## src/rtl/dac7611_pkg.sv

```systemverilog
// Shared types and sizes for the DAC7611 serial receiver.
package dac7611_pkg;

    localparam int DATA_W_DEF = 12;
    localparam int FCNT_W     = 16;

    typedef enum logic [1:0] {
        ST_IDLE,
        ST_SHIFT,
        ST_LOAD,
        ST_CLEAR
    } state_t;

endpackage

```

## src/rtl/sync_edge.sv

```systemverilog
// Multi-flop synchronizer with a history flop and edge pulses.
module sync_edge #(
    parameter int   STAGES  = 2,
    parameter logic RST_VAL = 1'b0
) (
    input  logic clk,
    input  logic reset,
    input  logic din,
    output logic level,
    output logic rise,
    output logic fall
);

    logic [STAGES-1:0] sync_q;
    logic              hist_q;

    always_ff @(posedge clk or negedge reset) begin
        if (!reset) begin
            sync_q <= {STAGES{RST_VAL}};
            hist_q <= RST_VAL;
        end else begin
            sync_q <= {sync_q[STAGES-2:0], din};
            hist_q <= sync_q[STAGES-1];
        end
    end

    assign level = sync_q[STAGES-1];
    assign rise  = level & ~hist_q;
    assign fall  = ~level & hist_q;

endmodule

```

## src/rtl/dac7611_rx.sv

```systemverilog
// DAC7611 serial bus receiver: shifts sclk/sdi words and
// latches them on ld_n, with clr_n forcing the code to zero.
module dac7611_rx
    import dac7611_pkg::*;
#(
    parameter int DATA_W      = DATA_W_DEF,
    parameter int SYNC_STAGES = 2
) (
    input  logic              clk,
    input  logic              reset,
    input  logic              sclk,
    input  logic              sdi,
    input  logic              ld_n,
    input  logic              clr_n,
    output logic [DATA_W-1:0] dac_code,
    output logic              code_valid,
    output logic              frame_err,
    output logic [FCNT_W-1:0] frame_cnt,
    output logic [3:0]        bit_cnt
);

    localparam logic [3:0] FULL_CNT = 4'(DATA_W);

    logic sclk_lvl_unused, sclk_rise, sclk_fall_unused;
    logic sdi_lvl, sdi_rise_unused, sdi_fall_unused;
    logic ld_lvl_unused, ld_rise, ld_fall;
    logic clr_lvl, clr_rise_unused, clr_fall_unused;

    sync_edge #(.STAGES(SYNC_STAGES), .RST_VAL(1'b0)) u_sclk (
        .clk   (clk),
        .reset (reset),
        .din   (sclk),
        .level (sclk_lvl_unused),
        .rise  (sclk_rise),
        .fall  (sclk_fall_unused)
    );

    sync_edge #(.STAGES(SYNC_STAGES), .RST_VAL(1'b0)) u_sdi (
        .clk   (clk),
        .reset (reset),
        .din   (sdi),
        .level (sdi_lvl),
        .rise  (sdi_rise_unused),
        .fall  (sdi_fall_unused)
    );

    sync_edge #(.STAGES(SYNC_STAGES), .RST_VAL(1'b1)) u_ld (
        .clk   (clk),
        .reset (reset),
        .din   (ld_n),
        .level (ld_lvl_unused),
        .rise  (ld_rise),
        .fall  (ld_fall)
    );

    sync_edge #(.STAGES(SYNC_STAGES), .RST_VAL(1'b1)) u_clr (
        .clk   (clk),
        .reset (reset),
        .din   (clr_n),
        .level (clr_lvl),
        .rise  (clr_rise_unused),
        .fall  (clr_fall_unused)
    );

    state_t             state, state_nxt;
    logic               clear_en, load_en, shift_en;
    logic [DATA_W-1:0]  shreg;

    always_ff @(posedge clk or negedge reset) begin
        if (!reset) state <= ST_IDLE;
        else        state <= state_nxt;
    end

    // Clear dominates everything, including a coincident load edge.
    always_comb begin
        state_nxt = state;
        clear_en  = 1'b0;
        load_en   = 1'b0;
        shift_en  = 1'b0;
        if (!clr_lvl) begin
            state_nxt = ST_CLEAR;
            clear_en  = 1'b1;
        end else begin
            case (state)
                ST_IDLE, ST_SHIFT: begin
                    if (ld_fall) begin
                        state_nxt = ST_LOAD;
                        load_en   = 1'b1;
                    end else if (sclk_rise) begin
                        state_nxt = ST_SHIFT;
                        shift_en  = 1'b1;
                    end
                end
                ST_LOAD: begin
                    if (ld_rise) state_nxt = ST_IDLE;
                end
                ST_CLEAR: state_nxt = ST_IDLE;
                default:  state_nxt = ST_IDLE;
            endcase
        end
    end

    always_ff @(posedge clk or negedge reset) begin
        if (!reset) begin
            shreg      <= '0;
            dac_code   <= '0;
            code_valid <= 1'b0;
            frame_err  <= 1'b0;
            frame_cnt  <= '0;
            bit_cnt    <= '0;
        end else begin
            code_valid <= 1'b0;
            frame_err  <= 1'b0;
            if (clear_en) begin
                shreg    <= '0;
                dac_code <= '0;
                bit_cnt  <= '0;
            end else if (load_en) begin
                bit_cnt <= '0;
                if (bit_cnt == FULL_CNT) begin
                    dac_code   <= shreg;
                    code_valid <= 1'b1;
                    frame_cnt  <= frame_cnt + 1'b1;
                end else begin
                    frame_err <= 1'b1;
                end
            end else if (shift_en) begin
                shreg <= {shreg[DATA_W-2:0], sdi_lvl};
                if (bit_cnt != 4'hF) bit_cnt <= bit_cnt + 1'b1;
            end
        end
    end

endmodule

```

## config.mk

```make
export PLATFORM = asap7
export DESIGN_NAME = dac7611_rx
export DESIGN_NICKNAME = d
export VERILOG_FILES = /design/src/rtl/dac7611_pkg.sv /design/src/rtl/sync_edge.sv /design/src/rtl/dac7611_rx.sv
export SDC_FILE = /design/constraint.sdc
export NUM_CORES = 1
export LEC_CHECK = 0
export BUFFER_PORTS_ARGS = -buffer_cell BUFx2_ASAP7_75t_R
export CORE_ASPECT_RATIO = 0.6
export CORE_UTILIZATION = 45
export CORNER = TC
export DETAILED_ROUTE_END_ITERATION = 10
export GPL_TIMING_DRIVEN = 0
export PLACE_DENSITY = 0.66
export SYNTH_ARGS = -nofsm -noshare
export SYNTH_HDL_FRONTEND = slang
export SYNTH_HIERARCHICAL = 1
export SYNTH_MINIMUM_KEEP_SIZE = 0
export SYNTH_SLANG_ARGS = --single-unit
export TNS_END_PERCENT = 20
```

## constraint.sdc

```tcl
# times in ps, capacitances in fF
create_clock -name clk -period 330 [get_ports clk]
set_input_delay 33 -clock clk [delete_from_list [all_inputs] [get_ports clk]]
set_output_delay 33 -clock clk [all_outputs]
set_load 2 [all_outputs]
```

# Yosys cells after proc, flatten, opt, wreduce, memory -nomap -nowiden

Cells that the tools add are included.

Eq/ne operators: 13
Multiplexer cells: 28
Add/subtract/negate cells: 2
Bitwise logic cells: 6
Reductions and logical operators: 7

Operators by type and width:

| cell                  | number |
|---|---|
| $mux 12               | 6 |
| $add 16x1->16 const B | 1 |
| $mux 4                | 4 |
| $mux 1                | 13 |
| $ne 3x3->1 const B    | 3 |
| $mux 2                | 4 |
| $ne 2x2->1 const B    | 4 |
| $ne 4x4->1 const B    | 2 |
| $reduce_and 2->1      | 4 |
| $pmux 2 s3            | 1 |
| $add 4x1->4 const B   | 1 |
| $eq 2x2->1 const B    | 2 |
| $eq 4x4->1 const B    | 1 |
| $and 1x1->1           | 3 |
| $not 1->1             | 3 |
| $reduce_and 3->1      | 1 |
| $eq 2x1->1 const B    | 1 |
| $logic_not 2->1       | 1 |
| $reduce_or 2->1       | 1 |

Bits of input ports: 6
Logic and storage cells: 69
Register bits: 58
Output and inout port bits: 34

# Longest topological paths before layout

Gate-level depths: netlist of run 1.

Word-level depth: 9
Mapped depth: 8
Mapped depth without buffers: 7

# Hierarchy

The synthesis of run 1 kept the hierarchy.

By module, submodules not included:

| module     | cells an instance | sequential area each (um^2) | area each (um^2) | times used |
|---|---|---|---|---|
| dac7611_rx | 217               | 18.196                      | 33.024           | 1 |
| sync_edge  | 8                 | 1.137                       | 1.545            | 4 |

# Worst setup path before layout of run 1

No wires, ideal clock.

Kind: register -> register
From: reg frame_cnt[0]
To: reg frame_cnt[11]
Period minus slack after synthesis: 293.5 ps
Data required time: 303.5 ps
Slack: 36.5 ps
Setup time: 26.5 ps
Arrival time: 267.0 ps
Buffers on the path: 1
Stages on the path, launching flop included: 6
Path through: DFFASRHQNx1 > OR5x1 > OR5x1 > BUFx3 > OR5x1 > XNOR2x1

Longest elaborated chain between the ends: 1

Ends and longest elaborated chain:

| item                     | line              | RTL |
|---|---|---|
| start: declaration       | dac7611_rx.sv:18  | `output logic [FCNT_W-1:0] frame_cnt,` |
| start signal: assignment | dac7611_rx.sv:123 | `frame_cnt <= frame_cnt + 1'b1;` |
| $add 16x1->16            | dac7611_rx.sv:123 |  |

No other way between the ends.
A chain may end at the register's enable or synchronous reset.

# Worst setup path in the final report of run 1

From: reg u_ld.sync_q[1]
To: reg dac_code[0]

Longest elaborated chain between the ends: 7

Ends and longest elaborated chain:

| item                       | line              | RTL |
|---|---|---|
| start: declaration         | sync_edge.sv:14   | `logic [STAGES-1:0] sync_q;` |
| start signal: assignment   | sync_edge.sv:19   | `sync_q <= {STAGES{RST_VAL}};` |
| start signal: assignment   | sync_edge.sv:22   | `sync_q <= {sync_q[STAGES-2:0], din};` |
| $not 1->1                  | sync_edge.sv:29   | `assign fall = ~level & hist_q;` |
| $and 1x1->1                | sync_edge.sv:29   |  |
| via ld_fall                | dac7611_rx.sv:26  | `logic ld_lvl_unused, ld_rise, ld_fall;` |
| $mux 1                     | dac7611_rx.sv:86  | `if (ld_fall) begin` |
| $mux 1                     | dac7611_rx.sv:84  | `case (state)` |
| $mux 1                     | dac7611_rx.sv:80  | `if (!clr_lvl) begin` |
| $ne 2x2->1 (no line)       | -                 |  |
| $reduce_and 2->1 (no line) | -                 |  |
| end signal: assignment     | dac7611_rx.sv:121 | `dac_code <= shreg;` |
| end: declaration           | dac7611_rx.sv:15  | `output logic [DATA_W-1:0] dac_code,` |

The timed path passes the listed nets, and every way through them passes these cells.

==> results.sh, run 1 <==
export IMPL_outcome="finished, final reports clean"
export IMPL_rows=26
export IMPL_drive_above_1_share_pct=35.2
export IMPL_diodes=0
export IMPL_maxCapViolCount=0
export IMPL_placed_cell_area_um2=44.6
export IMPL_worstSetupEndpointType="register"
export IMPL_slew_viol_final=0
export IMPL_final_cell_mix="58 x DFFASRHQNx1, 58 x TIEHIx1, 57 x BUFx2, 53 x INVx1"
export IMPL_path_cells="INVx4, NOR2x1, NAND3x1, OR3x1, INVx1, BUFx3, BUFx3, OA211x2"
export IMPL_antenna_left=0
export IMPL_ir_drop_uv=1850
export IMPL_power_uw=322
export IMPL_grt_pass1_wl_mm=1.04
export IMPL_synth_cell_area_um2=37.9
export IMPL_critPathMaxStageDelay_ps=67
export IMPL_chipWidth_um=13.8
export IMPL_grt_pass1_vias=2275
export IMPL_wire_per_inst_um=1.50
export IMPL_fin_crit_sh_pct=93.7
export IMPL_core_area_um2=82.6
export IMPL_fin_setup_tns_ps=0
export IMPL_io_pins=40
export IMPL_clkTransAtPathRegs_ps=19
export IMPL_holdWs_ps=5.66
export IMPL_cts_hold_buf=8
export IMPL_vias_per_cell=5.84
export IMPL_cts_max_level=3
export IMPL_crit_type="register to register"
export IMPL_area_delta_synth_final_pct=23.8
export IMPL_fin_area_um2=46.9
export IMPL_cts_buffers=9
export IMPL_setup_viol=0
export IMPL_routed_wl_um=614
export IMPL_crit_fanout=10
export IMPL_worst_pin_slew_ps=262
export IMPL_cp_top_family="buffers and inverters"
export IMPL_clock_path_buffers=2
export IMPL_vias=2395
export IMPL_die_area_um2=126
export IMPL_drt_first_iter_violations=74
export IMPL_arrival_ps=352
export IMPL_syn_area_per_cell_um2=0.157
export IMPL_cp_required_ps=373
export IMPL_maxSlewHeadroom_pct=18.1
export IMPL_finClkSkew_ps=3.33
export IMPL_fin_ws_ps=20.9
export IMPL_cts_tree="done"
export IMPL_syn_inst=242
export IMPL_die_y_um=9.11
export IMPL_post_route_min_period_ps=309
export IMPL_cts_post_setup_buffers_inserted=0
export IMPL_max_freq_mhz=3230
export IMPL_gp_congestion=0.514
export IMPL_startpoint_type="register"
export IMPL_cellLeakagePower_nw=34.5
export IMPL_grt_max_degree=59
export IMPL_cts_resized=0
export IMPL_dr_pass1_iters=4
export IMPL_yosysWarnings=36
export IMPL_crit_slowest_cell="DFFASRHQNx1"
export IMPL_portBuffers=39
export IMPL_path_common_cell="BUFx3"
export IMPL_start_util_pct=45.9
export IMPL_overflow=0
export IMPL_grt_use_total_pct=6.67
export IMPL_place_ws_ps=25.2
export IMPL_min_path_type="primary input to register"
export IMPL_hold_viol=0
export IMPL_crit_start="u_ld/sync_q[1]"
export IMPL_nets=359
export IMPL_reg2reg_from="u_ld/sync_q[1]"
export IMPL_cts_root_buffer="BUFx4"
export IMPL_rsz0062_at_grt="no"
export IMPL_hold_start="clr_n"
export IMPL_power_density_nw_per_um2=6870
export IMPL_cp_num_buf_inv=4
export IMPL_drc=0
export IMPL_cts_num_sinks=58
export IMPL_clk_latency_ps=61
export IMPL_hpwl_um=443
registers in the layout (all words and copies together) (netlist names):
register,cells
frame_cnt,16
frame_err,1
bit_cnt,4
u_sclk/hist_q,1
code_valid,1
u_sdi/sync_q,2
u_ld/hist_q,1
shreg,12
u_ld/sync_q,2
u_sclk/sync_q,2
dac_code,12
u_clr/sync_q,2
state,2
metal layers:
layer / vias to the layer above / share of wire [%] / routed length [um] / track usage, %
M1: 922 / - / - / -
M2: 1309 / 43 / 266 / 15.6
M3: 129 / 42 / 257 / 11.1
M4: 35 / 10 / 62 / 3.62
M5: 0 / 4.6 / 28 / 2.75
M6: 0 / 0 / 0 / 0
M7: - / 0 / 0 / 0
stage by stage:
stage / instances / utilization [%]
2_1_floorplan: 295 / -
3_3_place_gp: 386 / 53.9
3_5_place_dp: 386 / 53.9
4_1_cts: 410 / 56.8
5_1_grt: 410 / 56.8
6_report: 410 / 56.8
where the power goes:
part	switching [mW]	total (mW)	internal [mW]
logic	0.0173	0.0258	0.00849
registers	0.00346	0.134	0.130
clock network	0.0712	0.163	0.0914
worst register-to-register path, stage delays in order, from the launching register on:
cell	delay, ps
DFFASRHQNx1	67
INVx4	12
NOR2x1	18
NAND3x1	21
OR3x1	51
INVx1	21
BUFx3	34
BUFx3	36
OA211x2	32
final cells by class:
cell class                 count  area (um2)
fill                         446        35.7
sequential                    58        22.0
multi-input combinational    112        12.2
timing repair buffer          47        3.43
inverter                      57        2.67
tie                           58        2.54
clock buffer                  15        1.69
tap                           52        1.52
buffer                        10       0.773
clock inverter                 1      0.0729
worst paths after layout:
kind / slack [ps] / to / depth (start not counted)
min in group asynchronous: 21 / frame_cnt[3] / 1
max in group asynchronous: 205 / u_ld/sync_q[0] / 1
setup reg to reg: 21 / dac_code[0] / 8
setup / recovery: 21 / dac_code[0] / 8
hold reg to reg: 43 / u_sdi/sync_q[1] / 1
hold / removal: 6 / u_clr/sync_q[0] / 3
No activity file was read; power rests on OpenSTA's default activity.
==> run 2: changes to the inputs <==
- PLACE_DENSITY: 0.66 -> unset
- PLACE_DENSITY_LB_ADDON: unset -> 0.1
==> run 2 against run 1 <==
  * Global-route usage shrank 0.094 points
  * Register-to-register slack lost 2 ps
  * Count of clock-buffer cells in the layout unchanged
  * Sequential share of layout area decreased by 0.19 points
  * First-iteration DRC count fell by 8.1%
  * Combinational power is essentially flat
  * Non-clock buffer count unchanged
  * Clock skew increased by 0.38 ps
  * Cell area up 0.40%
  * Sequential power is essentially flat
  * Core utilization is 0.23 points higher
  * Die area stayed put
  * Largest power group unchanged
  * Highest routed layer unchanged
==> results.sh, run 2 (synthesized netlist as in run 1, its figures left out) <==
export IMPL_outcome="finished, final reports clean"
export IMPL_vias_per_cell=5.94
export IMPL_cts_buffers=9
export IMPL_worstSetupEndpointType="register"
export IMPL_start_util_pct=45.9
export IMPL_cts_resized=0
export IMPL_dr_pass1_iters=3
export IMPL_final_cell_mix="58 x DFFASRHQNx1, 58 x TIEHIx1, 55 x BUFx2, 53 x INVx1"
export IMPL_grt_max_degree=59
export IMPL_clock_path_buffers=2
export IMPL_maxSlewHeadroom_pct=15.8
export IMPL_routed_wl_um=622
export IMPL_startpoint_type="register"
export IMPL_fin_crit_sh_pct=94.2
export IMPL_largest_reg_flops=16
export IMPL_holdWs_ps=6.21
export IMPL_vias=2430
export IMPL_cp_top_family="buffers and inverters"
export IMPL_clkTransAtPathRegs_ps=19
export IMPL_ir_drop_uv=2040
export IMPL_cts_post_setup_buffers_inserted=0
export IMPL_max_freq_mhz=3220
export IMPL_antenna_left=0
export IMPL_grt_use_total_pct=6.58
export IMPL_p_int_uw=248
export IMPL_multi_input_area_um2=12.2
export IMPL_cts_tree="done"
export IMPL_reg2reg_from="u_ld/sync_q[1]"
export IMPL_cp_num_buf_inv=4
export IMPL_cp_required_ps=372
export IMPL_pwr_share_comb_pct=7.6
export IMPL_p_sw_uw=92.4
export IMPL_worst_pin_slew_ps=269
export IMPL_overflow=0
export IMPL_arrival_ps=353
export IMPL_gp_congestion=0.501
export IMPL_slew_viol_final=0
export IMPL_finClkSkew_ps=3.71
export IMPL_portBuffers=39
export IMPL_cts_num_sinks=58
export IMPL_clk_latency_ps=61
export IMPL_rrSetupSlack_ps=19
export IMPL_grt_pass1_vias=2218
export IMPL_r2r_cells=8
export IMPL_cellLeakagePower_nw=34.9
export IMPL_rows=26
export IMPL_regMostFlops="frame_cnt"
export IMPL_crit_slowest_cell="DFFASRHQNx1"
export IMPL_power_uw=341
export IMPL_r2r_end="dac_code[2]"
export IMPL_register_area_um2=22.0
export IMPL_die_area_um2=126
export IMPL_n_fill_cell=459
export IMPL_clockPowerShare_pct=53.1
export IMPL_cts_root_buffer="BUFx4"
export IMPL_hpwl_um=445
export IMPL_seqPwrFrac_pct=39.2
export IMPL_path_common_cell="BUFx3"
export IMPL_io_pins=40
export IMPL_switching_share_pct=27.1
export IMPL_crit_start="u_ld/sync_q[1]"
export IMPL_chipWidth_um=13.8
export IMPL_drc=0
export IMPL_wire_per_inst_um=1.52
export IMPL_cts_max_level=3
export IMPL_die_y_um=9.11
export IMPL_core_area_um2=82.6
export IMPL_crit_fanout=10
export IMPL_setup_viol=0
export IMPL_fin_setup_tns_ps=0
export IMPL_post_route_min_period_ps=311
export IMPL_min_path_type="primary input to register"
export IMPL_area_delta_synth_final_pct=24.3
export IMPL_diodes=0
export IMPL_grt_pass1_wl_mm=1.02
export IMPL_nets=359
export IMPL_endpoint="dac_code[2]"
export IMPL_crit_type="register to register"
export IMPL_cp_depth=8
export IMPL_critPathMaxStageDelay_ps=67
export IMPL_maxCapViolCount=0
export IMPL_hold_viol=0
export IMPL_path_cells="INVx4, NOR2x1, NAND3x1, OR3x1, INVx1, BUFx3, BUFx3, OA211x2"
export IMPL_power_density_nw_per_um2=7240
export IMPL_drt_first_iter_violations=68
export IMPL_top_regs="frame_cnt: 16 flops, dac_code: 12 flops, shreg: 12 flops"
export IMPL_drive_above_1_share_pct=35.0
export IMPL_rsz0062_at_grt="no"
==> run 2: cell types whose count changed in the layout (fill, tap and decap cells not counted) <==
cell / previous run / this run
BUFx10: 1 / 3
INVx3: 1 / 0
BUFx2: 57 / 55
==> run 2: repair_timing <==
action	CTS	global route
endpoints found under the hold margin	4	0
setup endpoints to repair	0	0
hold buffers	8	0
==> run 2: how the worst min path moves through the flow <==
stage	from	end	slack (ps)	cells past startpoint
5_1_grt	clr_n	u_clr/sync_q[0]	3	3
2_1_floorplan	reset	u_clr/sync_q[0]	6	0
3_3_place_gp	clr_n	u_clr/sync_q[0]	38	1
4_1_cts	sclk	u_sclk/sync_q[0]	4	3
3_5_place_dp	sdi	u_sdi/sync_q[0]	38	1
6_report	clr_n	u_clr/sync_q[0]	6	3
==> run 2: cell type report <==
cell class                      instances  share of cell area, %
Sequential cell                        58                   46.7
Multi-Input combinational cell        112                   26.0
Timing Repair Buffer                   47                   7.27
Inverter                               57                   5.66
Tie cell                               58                   5.39
Clock buffer                           15                   4.15
Tap cell                               52                   3.22
Buffer                                 10                   1.64
==> run 2: through the flow <==
step,worst slack [ps],utilization [%],cell area (um2),instances
after floorplan,36.5,-,40.2,295
after global placement,24.7,53.9,44.6,386
after detailed placement,22.5,53.9,44.6,386
after CTS,20.3,57.0,47.1,409
after global routing,8.63,57.0,47.1,409
final,19.1,57.0,47.1,409
==> run 2: worst min-delay path, stage by stage <==
cell and delay [ps]:
BUFx2 15, BUFx2 17, BUFx2 17
==> run 2: power by group through the flow <==
stage / clock [mW] / combinational (mW) / sequential [mW]
2_1_floorplan: 0 / 0.0174 / 0.137
6_report: 0.181 / 0.0260 / 0.134
3_5_place_dp: 0 / 0.0243 / 0.137
4_1_cts: 0.183 / 0.0259 / 0.134
3_3_place_gp: 0 / 0.0242 / 0.137
5_1_grt: 0.190 / 0.0279 / 0.134
==> run 2: routing by layer <==
| layer | wire (um) | track usage (%) | part of all wire, % |
|---|---|---|---|
| M7 | 0 | 0 | 0 |
| M4 | 60 | 3.62 | 9.6 |
| M3 | 256 | 11.0 | 41 |
| M2 | 282 | 15.3 | 45 |
| M6 | 0 | 0 | 0 |
| M5 | 24 | 2.65 | 3.9 |
==> run 3: changes to the inputs <==
- ABC_AREA: unset -> 1
- GPL_TIMING_DRIVEN: 0 -> 1
==> run 3 against run 2 <==
  * Sequential power down 4%
  * Global-route usage up 0.20 points
  * Die area up 8.6%
  * Critical path depth down 2
  * Worst setup slack better by 32 ps
  * Wire length up 14%
  * Critical endpoint is now frame_cnt[3]
  * Largest cell class unchanged
  * Highest routed layer unchanged
==> results.sh, run 3 <==
export IMPL_fin_crit_sh_pct=84.5
export IMPL_wl_m4_um=62
export IMPL_holdWs_ps=5.26
export IMPL_cts_post_setup_buffers_inserted=0
export IMPL_grt_pass1_wl_mm=1.15
export IMPL_start_util_pct=46.3
export IMPL_cts_tree="done"
export IMPL_clkTransAtPathRegs_ps=20
export IMPL_rsz0062_at_grt="no"
export IMPL_crit_type="register to register"
export IMPL_cts_num_sinks=58
export IMPL_post_route_min_period_ps=279
export IMPL_cts_resized=0
export IMPL_top_regs="frame_cnt: 16 flops, dac_code: 12 flops, shreg: 12 flops"
export IMPL_outcome="finished, final reports clean"
export IMPL_drt_first_iter_violations=45
export IMPL_drc=0
export IMPL_startpoint_type="register"
export IMPL_regMostFlops="frame_cnt"
export IMPL_n_fill_cell=516
export IMPL_die_y_um=9.47
export IMPL_largest_reg_flops=16
export IMPL_cellLeakagePower_nw=35.5
export IMPL_io_pins=40
export IMPL_rows=27
export IMPL_max_freq_mhz=3590
export IMPL_gp_congestion=0.527
export IMPL_dr_pass1_iters=2
export IMPL_worst_pin_slew_ps=151
export IMPL_overflow=0
export IMPL_rrSetupSlack_ps=51
export IMPL_nets=407
export IMPL_clk_latency_ps=62
export IMPL_maxSlewHeadroom_pct=52.7
export IMPL_final_cell_mix="59 x INVx1, 58 x DFFASRHQNx1, 58 x TIEHIx1, 51 x BUFx2, 34 x NOR2x1"
export IMPL_register_area_um2=22.0
export IMPL_grt_max_degree=34
export IMPL_r2r_end="frame_cnt[3]"
export IMPL_clock_path_buffers=2
export IMPL_maxCapViolCount=0
export IMPL_syn_area_per_cell_um2=0.146
export IMPL_fin_setup_tns_ps=0
export IMPL_hold_viol=0
export IMPL_wl_m2_um=318
export IMPL_r2r_cells=6
export IMPL_portBuffers=39
export IMPL_antenna_left=0
export IMPL_core_area_um2=90.5
export IMPL_reg2reg_from="bit_cnt[1]"
export IMPL_die_area_um2=137
export IMPL_synth_cell_area_um2=41.9
export IMPL_min_path_type="primary input to register"
export IMPL_yosysWarnings=36
export IMPL_multi_input_area_um2=15.8
export IMPL_slew_viol_final=0
export IMPL_cts_root_buffer="BUFx4"
export IMPL_worstSetupEndpointType="register"
export IMPL_hpwl_um=531
export IMPL_chipWidth_um=14.5
export IMPL_setup_viol=0
export IMPL_arrival_ps=321
export IMPL_min_path_cells=3
export IMPL_hold_start="ld_n"
export IMPL_wire_per_inst_um=1.54
export IMPL_crit_fanout=14
export IMPL_min_to="u_ld/sync_q[0]"
export IMPL_ir_drop_uv=1910
export IMPL_grt_use_total_pct=6.78
export IMPL_drive_above_1_share_pct=26.6
export IMPL_diodes=0
export IMPL_area_delta_synth_final_pct=21.9
export IMPL_power_density_nw_per_um2=6190
export IMPL_cts_buffers=9
export IMPL_grt_pass1_vias=2486
export IMPL_vias_per_cell=5.82
export IMPL_routed_wl_um=708
export IMPL_syn_inst=287
export IMPL_cp_required_ps=372
export IMPL_cts_max_level=3
export IMPL_wl_m3_um=302
export IMPL_vias=2678
export IMPL_finClkSkew_ps=4.78
export IMPL_final_common_cell="INVx1"
-- run 3: worst max-delay path by stage --
stage / slack (ps) / endpoint / startpoint
2_1_floorplan: 69 / dac_code[0] / u_ld/sync_q[1]
3_5_place_dp: 49 / frame_cnt[3] / bit_cnt[1]
5_1_grt: 39 / frame_cnt[3] / bit_cnt[1]
3_3_place_gp: 54 / frame_cnt[3] / bit_cnt[1]
6_report: 51 / frame_cnt[3] / bit_cnt[1]
4_1_cts: 49 / frame_cnt[3] / bit_cnt[1]
-- run 3: critical path: stages (launching register included) --
cell and delay [ps]:
DFFASRHQNx1 82, AND2x4 32, NAND2x2 24, NOR2x2 47
BUFx3 39, AND3x1 20, AOI21x1 12
-- run 3: final cells by class --
type	instances	area share [%]
clock buffers	11	2.60
clock inverters	5	0.828
inverters	67	6.19
multi-input cells	150	31.0
flip-flops and latches	58	43.0
well taps	54	3.08
tie cells	58	4.97
repair buffers	57	8.31
-- run 3: layer usage --
metal	vias to the layer above	track usage [%]	share of wire [%]
M7	-	0	0
M4	29	3.69	8.8
M1	1037	-	-
M2	1488	16.3	45
M5	0	2.54	3.4
M6	0	0	0
M3	124	11.1	43
-- run 3: metrics by stage --
step	total power, mW	std cells	cell area [um2]	setup slack [ps]	util (%)
final	0.316	460	51.1	51.2	56.4
after global routing	0.328	460	51.1	38.6	56.4
after floorplan	0.148	340	44.2	69.0	-
after global placement	0.155	432	48.4	54.4	53.5
after detailed placement	0.155	432	48.4	48.7	53.5
after CTS	0.318	457	50.9	49.3	56.2
-- run 3: report_power, final --
group	switching [mW]	total [mW]	leakage, nW	internal [mW]
Clock	0.0820	0.163	2.17	0.0809
Sequential	0.00245	0.128	8.62	0.125
Combinational	0.0184	0.0255	24.7	0.00712
Total	0.103	0.316	35.5	0.213
-- run 3: what timing repair did --
action,in CTS,in global routing
hold endpoints to repair,30,3
hold buffers,9,3
endpoints found under the setup margin,0,0
